[src/rtl/led_pkg.sv]
// Shared types and constants for the LED pattern sequencer.
package led_pkg;

    typedef enum logic [1:0] {
        MODE_CHASE  = 2'd0,
        MODE_BOUNCE = 2'd1,
        MODE_BLINK  = 2'd2,
        MODE_FILL   = 2'd3
    } mode_e;

    typedef enum logic [1:0] {
        IDLE = 2'd0,
        RUN  = 2'd1,
        HOLD = 2'd2
    } seq_state_e;

    // Shape of the pattern loaded when a mode starts.
    typedef enum logic {
        INIT_SINGLE = 1'b0, // only bit 0 lit
        INIT_ALL_ON = 1'b1  // every LED lit
    } init_kind_e;

    localparam logic DIR_UP   = 1'b1;
    localparam logic DIR_DOWN = 1'b0;

    function automatic init_kind_e init_kind(input mode_e m);
        return (m == MODE_BLINK) ? INIT_ALL_ON : INIT_SINGLE;
    endfunction

endpackage

[src/rtl/led_tick_prescaler.sv]
// Divides clk into one-cycle step ticks every TICK_DIV counted cycles.
// The count is held while run is low and forced to zero by restart.
module led_tick_prescaler #(
    parameter int unsigned TICK_DIV = 10_000_000
) (
    input  logic clk,
    input  logic reset,
    input  logic run,
    input  logic restart,
    output logic tick
);

    localparam int unsigned CW = (TICK_DIV > 1) ? $clog2(TICK_DIV) : 1;
    localparam logic [CW-1:0] CNT_MAX = CW'(TICK_DIV - 1);

    logic [CW-1:0] cnt_q, cnt_d;

    // Next count and terminal-count tick; restart wins over run.
    always_comb begin
        cnt_d = cnt_q;
        tick  = 1'b0;
        if (restart) begin
            cnt_d = '0;
        end else if (run) begin
            if (cnt_q == CNT_MAX) begin
                cnt_d = '0;
                tick  = 1'b1;
            end else begin
                cnt_d = cnt_q + 1'b1;
            end
        end
    end

    // Count register.
    always_ff @(posedge clk) begin
        if (reset) begin
            cnt_q <= '0;
        end else begin
            cnt_q <= cnt_d;
        end
    end

endmodule

[src/rtl/led_pattern_sequencer.sv]
// 16-LED bank sequencer: chase, bounce, blink and fill patterns under
// run/pause/clear control. Optional brightness PWM when LED_PWM_EN is defined.
module led_pattern_sequencer
    import led_pkg::*;
#(
    parameter int unsigned N_LEDS   = 16,
    parameter int unsigned TICK_DIV = 10_000_000,
    parameter int unsigned PWM_BITS = 4
) (
    input  logic                clk,
    input  logic                reset,
    input  logic                enable,
    input  logic                clear,
    input  logic [1:0]          mode,
    input  logic                mode_load,
    input  logic [PWM_BITS-1:0] brightness,
    output logic [N_LEDS-1:0]   led,
    output logic                step,
    output logic                busy
);

    localparam logic [N_LEDS-1:0] PAT_SINGLE = {{(N_LEDS-1){1'b0}}, 1'b1};
    localparam logic [N_LEDS-1:0] PAT_ALL_ON = {N_LEDS{1'b1}};

    seq_state_e        state_q, state_d;
    mode_e             mode_q, mode_d;
    logic              dir_q, dir_d;
    logic [N_LEDS-1:0] pat_q, pat_d;
    logic              step_q;

    logic              tick, restart, run;
    logic [N_LEDS-1:0] pat_next;
    logic              dir_next;
    logic [N_LEDS-1:0] init_new, init_cur;

    assign init_new = (init_kind(mode_e'(mode)) == INIT_ALL_ON) ? PAT_ALL_ON : PAT_SINGLE;
    assign init_cur = (init_kind(mode_q) == INIT_ALL_ON) ? PAT_ALL_ON : PAT_SINGLE;

    // Prescaler sits at zero in IDLE and restarts on clear or a pattern reload.
    // It counts on every enabled cycle outside IDLE, including the HOLD->RUN
    // cycle, so a pause costs exactly the cycles spent paused.
    assign restart = (state_q == IDLE) || clear || mode_load;
    assign run     = enable && (state_q != IDLE);

    led_tick_prescaler #(
        .TICK_DIV (TICK_DIV)
    ) u_prescaler (
        .clk     (clk),
        .reset   (reset),
        .run     (run),
        .restart (restart),
        .tick    (tick)
    );

    // Pattern advance for the latched mode.
    always_comb begin
        pat_next = pat_q;
        dir_next = dir_q;
        case (mode_q)
            MODE_CHASE:  pat_next = {pat_q[N_LEDS-2:0], pat_q[N_LEDS-1]};
            MODE_BOUNCE: begin
                if (dir_q == DIR_UP) begin
                    if (pat_q[N_LEDS-1]) begin
                        pat_next = pat_q >> 1;
                        dir_next = DIR_DOWN;
                    end else begin
                        pat_next = pat_q << 1;
                    end
                end else begin
                    if (pat_q[0]) begin
                        pat_next = pat_q << 1;
                        dir_next = DIR_UP;
                    end else begin
                        pat_next = pat_q >> 1;
                    end
                end
            end
            MODE_BLINK:  pat_next = ~pat_q;
            MODE_FILL:   pat_next = (&pat_q) ? '0 : {pat_q[N_LEDS-2:0], 1'b1};
            default:     pat_next = pat_q;
        endcase
    end

    // Control FSM: clear > mode_load > enable.
    always_comb begin
        state_d = state_q;
        mode_d  = mode_q;
        dir_d   = dir_q;
        pat_d   = pat_q;
        if (clear) begin
            state_d = IDLE;
            pat_d   = '0;
            dir_d   = DIR_UP;
        end else if (mode_load) begin
            mode_d = mode_e'(mode);
            if (state_q != IDLE) begin
                pat_d = init_new;
                dir_d = DIR_UP;
                if (state_q == RUN && !enable) begin
                    state_d = HOLD;
                end
            end
        end else begin
            case (state_q)
                IDLE: begin
                    if (enable) begin
                        state_d = RUN;
                        pat_d   = init_cur;
                        dir_d   = DIR_UP;
                    end
                end
                RUN:     if (!enable) state_d = HOLD;
                HOLD:    if (enable) state_d = RUN;
                default: state_d = IDLE;
            endcase
            // tick is already suppressed on clear/mode_load cycles
            if (tick) begin
                pat_d = pat_next;
                dir_d = dir_next;
            end
        end
    end

    // Sequencer state registers.
    always_ff @(posedge clk) begin
        if (reset) begin
            state_q <= IDLE;
            mode_q  <= MODE_CHASE;
            dir_q   <= DIR_UP;
            pat_q   <= '0;
            step_q  <= 1'b0;
        end else begin
            state_q <= state_d;
            mode_q  <= mode_d;
            dir_q   <= dir_d;
            pat_q   <= pat_d;
            step_q  <= tick;
        end
    end

    assign step = step_q;
    assign busy = (state_q != IDLE);

`ifdef LED_PWM_EN
    logic [PWM_BITS-1:0] pwm_cnt_q, pwm_cnt_d;
    logic [N_LEDS-1:0]   led_q, led_d;

    // Free-running duty counter and gated LED drive.
    always_comb begin
        pwm_cnt_d = pwm_cnt_q + 1'b1;
        led_d     = pat_d & {N_LEDS{pwm_cnt_q < brightness}};
    end

    // PWM counter and LED output registers.
    always_ff @(posedge clk) begin
        if (reset) begin
            pwm_cnt_q <= '0;
            led_q     <= '0;
        end else begin
            pwm_cnt_q <= pwm_cnt_d;
            led_q     <= led_d;
        end
    end

    assign led = led_q;
`else
    logic unused_brightness;
    assign unused_brightness = ^brightness;
    assign led = pat_q;
`endif

endmodule

[config.mk]
export PLATFORM = ihp-sg13g2
export DESIGN_NAME = led_pattern_sequencer
export DESIGN_NICKNAME = d
export VERILOG_FILES = /design/src/rtl/led_pkg.sv /design/src/rtl/led_tick_prescaler.sv /design/src/rtl/led_pattern_sequencer.sv
export SDC_FILE = /design/constraint.sdc
export NUM_CORES = 1
export LEC_CHECK = 0
export BUFFER_PORTS_ARGS = -buffer_cell sg13g2_buf_2
export CAP_MARGIN = 40
export CORE_MARGIN = 20
export CORE_UTILIZATION = 35
export DETAILED_ROUTE_END_ITERATION = 16
export PLACE_DENSITY = 0.62
export RECOVER_POWER = 50
export SLEW_MARGIN = 20
export SYNTH_ARGS = -nofsm -noshare
export SYNTH_HDL_FRONTEND = slang
export SYNTH_SLANG_ARGS = --single-unit
[constraint.sdc]
create_clock -name clk -period 2.1 [get_ports clk]
set_clock_uncertainty 0.1 [all_clocks]
set_input_delay 0.105 -clock clk [delete_from_list [all_inputs] [get_ports clk]]
set_output_delay 0.105 -clock clk [all_outputs]
set_load 0.01 [all_outputs]
==> results.cfg, run 1 <==
[status]
run_status = finished, final reports clean

[cells_and_area]
multi_input_comb_area_um2 = 2360
n_antenna_cell = 0
drive_above_1_share_pct = 4.82
final_nets = 405
nFillCells = 873
syn_to_final_growth_pct = 14.6
fin_area_um2 = 5540
area.sequential_um2 = 2250

[critical_path]
startpoint = state_q[1]$_SDFFE_PP0P_
cp_data_arrival_time_ps = 1790
path_max_fanout = 8
crit_chain = o21ai_1 -> or4_1 -> nor4_2 -> nor2_2 -> buf_1 -> a221oi_1
rrSetupSlack_ps = 290
cp-end-kind = flop
cpMaxStageDelayCell = nor4_2
cp.buffers_inverters = 1
r2r-end = led[5]$_SDFFE_PP0P_
r2r_cells = 6
slowest_delay_ps = 330
critPathLaunchType = flop
r2r-start = state_q[1]$_SDFFE_PP0P_
criticalPathCategory = reg2reg
cpLargestDelayFamily = simple AND/OR/NAND/NOR gates
cp.required_ps = 2080

[detailed_routing]
viasPerCell = 6.08
ant_nets = 0
routedWlPerCell_um = 22.3
drt_first_pass_iters = 4
drc = 0
drtIter0Drc = 110
routed_wl_um = 8790
vias = 2395

[logic_synthesis]
synth_ff_type = dfrbpq_1
ys_seq_area_share_pct = 46.6
synth_cells = 308
synthDistinctLibCells = 32
ys_warn_count = 1
syn-mean-instance-area_um2 = 15.7
ys_seq_elements = 46
syn_area_um2 = 4840

[hold_path]
hp-class = in2reg
hold_depth = 5
whs_endpoint = state_q[0]$_SDFFE_PP0P_
hold_start = enable

[floorplan]
floorplan.initialDensity_pct = 36.4
taps = 0
coreArea_um2 = 13300
num_rows = 30
ios = 29
die-area_um2 = 24800
die_h_um = 158
die_width_um = 158

[timing]
fin_crit_sh_pct = 86.1
relSlewSlack_pct = 84.0
hold_viol = 0
post-route-min-period_ps = 1810
rsz0062_at_grt = false
tns_ps = 0
finalSetupViolations = 0
maxSlewViolCount = 0
setup_slack_ps = 292
tightest_slew_ps = 400
fanout_violations = 0
max_freq_ghz = 0.553

[place]
gp_congestion = 0.469
post-dp-hpwl_um = 6810
dpl-instance-area_um2 = 5390
place_worst_setup_slack_ps = 286
io_buffers = 24

[global_route]
gr-total-overflow = 0
grt_max_degree = 9
first_global_vias = 2435
grt_pass1_wl_um = 14200
antenna_found_initial = 0
track_usage_pct = 5.06

[run]
drv_cap = 0

[cts]
cts_resized = 0
cts-buffers-inserted = 9
clock-root-buffer = buf_4
cts_tree = built
cts.sinks = 46
cts_buffer_depth = 2
htreeDepth = 3
clk_pin_slew_ps = 40
clock_latency_ps = 240

[pwr]
peakVddDrop_v = 0.00615
power.density_nw_per_um2 = 297
p_leak_uw = 0.487
-- cells by family after synthesis --
logic type | share of synthesized area [%]
buffers and inverters | 4.50
XOR/XNOR | 7.20
other | 0.150
multiplexers | 0.788
flip-flops | 46.6
AND/OR/NAND/NOR | 28.0
AO/OA/AOI/OAI | 12.8
-- registers in the layout, summed over array words and instances (netlist names) --
register / count
state_q: 2
dir_q: 1
u_prescaler.cnt_q: 24
step: 1
led: 16
mode_q: 2
-- synthesized netlist by cell type, types with 8 or more instances --
master,instances,share of area (%)
a21oi_1,8,1.5
nand2b_1,10,1.9
nor2_1,46,6.9
nand2_1,30,4.5
a221oi_1,27,8.1
dfrbpq_1,46,47
xnor2_1,12,3.6
buf_1,8,1.2
nor3_1,8,1.5
xor2_1,12,3.6
nand4_1,12,2.7
inv_1,25,2.8
nand3_1,9,1.7
o21ai_1,8,1.5
-- layout make-up --
class                   instances  area share (%)
multi-input cells             227            42.5
flip-flops and latches         46            40.7
tie cells                      46            6.02
repair buffers                 39            5.76
inverters                      25            2.46
clock buffers                   9            2.36
clock inverters                 2           0.196
-- layer usage --
metal	GRT usage, %	vias to the layer above	share of wire [%]	routed length, µm
Metal3	7.92	80	45	3930
Metal1	-	1255	-	-
Metal5	0	-	0	0
Metal4	0.205	0	4.2	369
Metal2	12.7	1060	51	4490
-- power by group --
part | total [µW] | switching (µW) | internal [µW]
clock | 354 | 193 | 160
combinational | 84.6 | 54.6 | 30.0
sequential | 1210 | 12.3 | 1200
-- what timing repair did --
action,CTS,global route
endpoints found under the hold margin,3,0
setup buffers,0,0
hold buffers,3,0
-- worst max-delay path by stage --
stage / to / cells after the start / slack, ps
after floorplan: led[0]$_SDFFE_PP0P_ / 6 / 530
after global placement: led[5]$_SDFFE_PP0P_ / 6 / 310
after detailed placement: led[5]$_SDFFE_PP0P_ / 6 / 290
after CTS: led[5]$_SDFFE_PP0P_ / 6 / 270
after global routing: led[5]$_SDFFE_PP0P_ / 6 / 130
final: led[5]$_SDFFE_PP0P_ / 6 / 290
-- tightest hold or removal path: stages --
cell and delay, ps:
buf_2 80, nand2b_1 50, nor2_1 40, a21oi_1 40, nor2_1 30
-- cell usage in the layout, fill, tap and decap left out, drive strengths merged --
master | synthesis | layout
a21o | 2 | 2
a21oi | 8 | 8
a221oi | 27 | 27
a22oi | 5 | 5
and2 | 2 | 2
and3 | 4 | 4
and4 | 2 | 2
buf | 9 | 45
dfrbpq | 46 | 46
dlygate4sd3 | 0 | 3
inv | 25 | 27
mux2 | 2 | 2
nand2 | 30 | 30
nand2b | 10 | 10
nand3 | 9 | 9
nand3b | 3 | 3
nand4 | 12 | 12
nor2 | 48 | 48
nor2b | 3 | 3
nor3 | 8 | 8
nor4 | 5 | 5
o21ai | 8 | 8
or2 | 7 | 7
or3 | 3 | 3
or4 | 5 | 5
tiehi | 1 | 46
xnor2 | 12 | 12
xor2 | 12 | 12
-- per-stage QoR --
stage               power [µW]  hold WS [ps]  util, %  std cells
detailed placement        1310           165     40.6        380
finish                    1650          43.7     41.7        394
global placement          1310           162     40.6        380
floorplan                 1280          57.7        -        353
global route              1700          47.0     41.7        394
CTS                       1660          35.7     42.0        394
Power figures use the tool's default switching activity.
==> inputs of run 2 (changes only) <==
--- a/config.mk
+++ b/config.mk
@@ -5,12 +5,13 @@
 export SDC_FILE = /design/constraint.sdc
 export NUM_CORES = 1
 export LEC_CHECK = 0
-export BUFFER_PORTS_ARGS = -buffer_cell sg13g2_buf_2
 export CAP_MARGIN = 40
 export CORE_MARGIN = 20
 export CORE_UTILIZATION = 35
 export DETAILED_ROUTE_END_ITERATION = 16
-export PLACE_DENSITY = 0.62
+export DONT_BUFFER_PORTS = 1
+export MAX_ROUTING_LAYER = Metal4
+export PLACE_DENSITY = 0.59
 export RECOVER_POWER = 50
 export SLEW_MARGIN = 20
 export SYNTH_ARGS = -nofsm -noshare
==> run 2 against run 1 <==
Effect of this change: design area shrank 2.1%; critical path depth grew 1; combinational power shrank 11%; count of clock-buffer cells in the layout is the same; routed wire length grew 3.0%; fmax is essentially flat; non-clock buffer count shrank 20; cell count shrank 5.1%; setup slack gained 1.0 ps; via count shrank 2.4%; utilization shrank 0.89 points; first-iteration DRC count grew 10%; critical endpoint unchanged; largest cell class unchanged.
==> results.cfg, run 2 (synthesis results as in run 1) <==
[critical_path]
startpoint = state_q[1]$_SDFFE_PP0P_
critPathLaunchType = flop
cp_data_arrival_time_ps = 1800
r2r-start = state_q[1]$_SDFFE_PP0P_
cp-end-kind = flop
rrSetupSlack_ps = 290
cp-endpoint = led[5]$_SDFFE_PP0P_
path_max_fanout = 8
r2r_cells = 7
cp.required_ps = 2090
r2r-end = led[5]$_SDFFE_PP0P_
criticalPathCategory = reg2reg

[global_route]
track_usage_pct = 7.32
gr-total-overflow = 0
first_global_vias = 2401
antenna_found_initial = 0
grt_pass1_wl_um = 14800
grt_max_degree = 9

[detailed_routing]
ant_nets = 0
drc = 0
drtIter0Drc = 121
routedWlPerCell_um = 24.2
routed_wl_um = 9060
vias = 2338
viasPerCell = 6.25
drt_first_pass_iters = 4

[cts]
clock-root-buffer = buf_4
cts-buffers-inserted = 9
cts.sinks = 46
cts_resized = 0
clock_latency_ps = 230
htreeDepth = 3
clk_pin_slew_ps = 50
cts_buffer_depth = 2
cts_tree = built

[floorplan]
die-area_um2 = 24800
die_h_um = 158
coreArea_um2 = 13300
die_width_um = 158
ios = 29
taps = 0
floorplan.initialDensity_pct = 36.4
num_rows = 30

[cells_and_area]
nFillCells = 849
multi_input_comb_area_um2 = 2360
drive_above_1_share_pct = 3.74
final_cell_mix = nor2_1, dfrbpq_1, tiehi
area.sequential_um2 = 2250
syn_to_final_growth_pct = 12.2
final_nets = 385
fin_area_um2 = 5420
regMostFlops = u_prescaler.cnt_q
n_antenna_cell = 0
fin_util_pct = 40.8
largest_register_ffs = 24

[place]
gp_congestion = 0.558
post-dp-hpwl_um = 6690
place_worst_setup_slack_ps = 306
dpl-instance-area_um2 = 5170
io_buffers = 0

[timing]
post-route-min-period_ps = 1810
setup_slack_ps = 293
fin_hold_ws_ps = 6.31
finalSetupViolations = 0
relSlewSlack_pct = 84.7
fin_crit_sh_pct = 86.1
max_freq_ghz = 0.553
tns_ps = 0
maxSlewViolCount = 0
tightest_slew_ps = 385
fanout_violations = 0
hold_viol = 0
rsz0062_at_grt = false

[pwr]
peakVddDrop_v = 0.00779
p_leak_uw = 0.501
power.density_nw_per_um2 = 304

[status]
run_status = finished, final reports clean

[hold_path]
hold_start = mode_load
hp-class = in2reg

[run]
drv_cap = 0
run 2: cell types whose count changed in the layout (fill, tap and decap cells not counted):
cell / before / now
buf_1: 31 / 12
dlygate4sd3_1: 3 / 7
buf_2: 5 / 0
run 2: repair_timing:
item                       CTS  global route
setup buffers                0             0
setup endpoints to repair    0             0
hold buffers                 7             0
hold endpoints to repair    10             0
run 2: final cells by class:
cell class	instances	share of cell area, %
Clock buffer	9	2.41
Clock inverter	2	0.201
Inverter	25	2.51
Multi-Input combinational cell	227	43.5
Sequential cell	46	41.6
Tie cell	46	6.16
Timing Repair Buffer	19	3.71
run 2: report_power, final:
| group | internal, µW | switching [µW] |
|---|---|---|
| registers | 1200 | 17.2 |
| logic | 27.8 | 47.8 |
| clock network | 161 | 200 |
| total | 1380 | 265 |
run 2: how the worst min path moves through the flow:
stage	endpoint	slack, ps	depth (start not counted)
6_report	u_prescaler.cnt_q[22]$_SDFFE_PP0P_	6	2
5_1_grt	u_prescaler.cnt_q[22]$_SDFFE_PP0P_	4	2
4_1_cts	u_prescaler.cnt_q[21]$_SDFFE_PP0P_	9	2
3_5_place_dp	mode_q[0]$_SDFFE_PP0P_	60	1
3_3_place_gp	mode_q[0]$_SDFFE_PP0P_	60	1
2_1_floorplan	mode_q[0]$_SDFFE_PP0P_	60	1
run 2: stage by stage:
stage / cells / power (µW)
3_3_place_gp: 356 / 1290
5_1_grt: 374 / 1710
4_1_cts: 374 / 1660
6_report: 374 / 1650
2_1_floorplan: 353 / 1280
3_5_place_dp: 356 / 1290
run 2: worst max-delay path, cell delays in order, from the launching register on:
cell and delay [ps]:
dfrbpq_1 240, o21ai_1 180, or3_2 220, or4_1 260
nor2_1 190, buf_1 220, a221oi_1 110, a221oi_1 150
run 2: layer usage:
layer / GRT usage, % / wire length [µm] / vias to the layer above
Metal5: - / 0 / -
Metal4: 0.205 / 232 / 0
Metal3: 8.64 / 4220 / 49
Metal2: 12.7 / 4600 / 1075
Metal1: - / - / 1214
==> inputs of run 3 (changes only) <==
--- a/config.mk
+++ b/config.mk
@@ -11,7 +11,7 @@
 export DETAILED_ROUTE_END_ITERATION = 16
 export DONT_BUFFER_PORTS = 1
 export MAX_ROUTING_LAYER = Metal4
-export PLACE_DENSITY = 0.59
+export PLACE_DENSITY = 0.61
 export RECOVER_POWER = 50
 export SLEW_MARGIN = 20
 export SYNTH_ARGS = -nofsm -noshare
==> constraint.sdc (replaced) <==
create_clock -name clk -period 1.58 [get_ports clk]
set_clock_uncertainty 0.1 [all_clocks]
set_input_delay 0.079 -clock clk [delete_from_list [all_inputs] [get_ports clk]]
set_output_delay 0.079 -clock clk [all_outputs]
set_load 0.01 [all_outputs]
==> run 3 against run 2 <==
Effect of this change: the flow now finishes with violations (negative setup slack); combinational power up 72%; sequential power rose by 32%; non-clock buffer count increased by 64; clock power rose by 29%; setup slack worse by 310 ps; critical path depth rose by 1; fmax is 13% higher; sequential share of layout area down 4.2 points; worst hold slack improved by 2.5 ps; die area did not move; first-iteration DRC count increased by 12%; register-to-register slack got worse by 310 ps; critical endpoint is now led[11]$_SDFFE_PP0P_; highest routed layer unchanged.
==> results.cfg, run 3 (synthesis results as in run 1) <==
[hold_path]
hp-class = in2reg
hold_start = clear
whs_endpoint = led[14]$_SDFFE_PP0P_
hold_depth = 3

[critical_path]
r2r-start = u_prescaler.cnt_q[3]$_SDFFE_PP0P_
slowest_delay_ps = 230
cp-end-kind = flop
r2r_cells = 8
rrSetupSlack_ps = -20
crit_chain = nand4_1 -> or3_2 -> or4_1 -> buf_2 -> nor2_2 -> buf_8 -> nand2_1 -> a221oi_1
cp.required_ps = 1560
r2r-end = led[11]$_SDFFE_PP0P_
criticalPathCategory = reg2reg
path_max_fanout = 8
critPathLaunchType = flop
cpMaxStageDelayCell = or4_1
cp_data_arrival_time_ps = 1580

[pwr]
p_sw_share_pct = 15.7
p_leak_uw = 0.473
power.switching_uw = 344
peakVddDrop_v = 0.00372
power.density_nw_per_um2 = 365
seq_power_share_pct = 72.8
p_int_uw = 1850
combPwrFrac_pct = 5.9
p_clk_share_pct = 21.2

[floorplan]
coreArea_um2 = 13300
floorplan.initialDensity_pct = 36.4
die-area_um2 = 24800
taps = 0
die_width_um = 158
num_rows = 30
die_h_um = 158
ios = 29

[detailed_routing]
routedWlPerCell_um = 21.9
wl_metal4_um = 530
drc = 0
ant_nets = 0
routed_wl_um = 9600
top_layer = Metal4
wl_metal3_um = 4450
drt-metal2-wl_um = 4620
drtIter0Drc = 136
vias = 2556
viasPerCell = 5.84
drt_first_pass_iters = 4

[timing]
maxSlewViolCount = 0
fin_hold_ws_ps = 8.79
max_freq_ghz = 0.626
fanout_violations = 0
hold_viol = 0
post-route-min-period_ps = 1600
relSlewSlack_pct = 89.4
rsz0062_at_grt = true
fin_crit_sh_pct = 101
tightest_slew_ps = 267
finalSetupViolations = 4
setup_slack_ps = -17.7

[global_route]
grt_max_degree = 9
antenna_found_initial = 0
track_usage_pct = 7.56
grt_pass1_wl_um = 15300
first_global_vias = 2591
gr-total-overflow = 0

[cells_and_area]
final_common_cell = buf_1
fin_cells = 438
final_cell_mix = buf_1, dfrbpq_1, tiehi
largest_register_ffs = 24
n_antenna_cell = 0
drive_above_1_share_pct = 8.22
final_nets = 449
multi_input_comb_area_um2 = 2410
syn_to_final_growth_pct = 24.6
area.sequential_um2 = 2250
regMostFlops = u_prescaler.cnt_q
nFillCells = 808

[status]
run_status = finished with violations
violations = negative setup slack

[place]
io_buffers = 0
gp_congestion = 0.583
dpl.cell_count = 401
post-dp-hpwl_um = 7190
place_worst_setup_slack_ps = -32.6

[cts]
cts_buffer_depth = 2
cts.sinks = 46
clock-root-buffer = buf_4
clk_pin_slew_ps = 50
cts-buffers-inserted = 9
cts_tree = built
clock_latency_ps = 230
htreeDepth = 3

[run]
drv_cap = 0
[run 3: area by class of cell]
class	instances	area share [%]
clock buffer	9	2.17
multi-input combinational	227	40.0
timing repair buffer	83	12.4
clock inverter	2	0.181
inverter	25	2.26
sequential	46	37.4
tie	46	5.54
[run 3: what timing repair did]
action,CTS,global route
endpoints found under the setup margin,13,29
hold endpoints to repair,12,1
hold buffers,8,1
resized for setup,4,14
pin swaps,6,21
cloned,0,0
setup buffers,7,10
[run 3: routing by layer]
metal | vias to the layer above | global-route usage [%]
Metal1 | 1347 | -
Metal2 | 1128 | 13.2
Metal3 | 81 | 8.91
Metal4 | 0 | 0.168
Metal5 | - | -
[run 3: critical path, delay by kind of cell, from the launching register on]
family / cells / cell delay, ps
AOI/OAI and AO/OA: 1 / 150
DFF: 1 / 190
and+or+nand+nor: 5 / 780
buffers and inverters: 2 / 220
[run 3: per-stage QoR]
step / utilization (%) / power [µW] / TNS [ps] / instance area, µm²
3_5_place_dp: 41.7 / 1730 / -153 / 5540
6_report: 45.4 / 2200 / -39.1 / 6030
5_1_grt: 45.4 / 2280 / -1790 / 6030
3_3_place_gp: 41.7 / 1720 / -69.7 / 5540
2_1_floorplan: - / 1700 / 0 / 5160
4_1_cts: 44.2 / 2210 / -11.8 / 5880
[run 3: power groups by stage]
stage / Sequential [µW] / Clock (µW) / Combinational [µW]
after CTS: 1600 / 490 / 121
after global routing: 1600 / 534 / 144
after floorplan: 1620 / 0 / 71.8
final: 1600 / 466 / 130
after global placement: 1620 / 0 / 102
after detailed placement: 1620 / 0 / 104
[run 3: how the worst max path moves through the flow]
stage / slack, ps / end / cells past startpoint / startpoint
after floorplan: 10 / led[0]$_SDFFE_PP0P_ / 6 / state_q[1]$_SDFFE_PP0P_
after global placement: -40 / led[11]$_SDFFE_PP0P_ / 7 / u_prescaler.cnt_q[4]$_SDFFE_PP0P_
after detailed placement: -30 / led[11]$_SDFFE_PP0P_ / 7 / u_prescaler.cnt_q[3]$_SDFFE_PP0P_
after CTS: -7 / led[11]$_SDFFE_PP0P_ / 8 / u_prescaler.cnt_q[7]$_SDFFE_PP0P_
after global routing: -110 / led[14]$_SDFFE_PP0P_ / 7 / u_prescaler.cnt_q[3]$_SDFFE_PP0P_
final: -20 / led[11]$_SDFFE_PP0P_ / 8 / u_prescaler.cnt_q[3]$_SDFFE_PP0P_
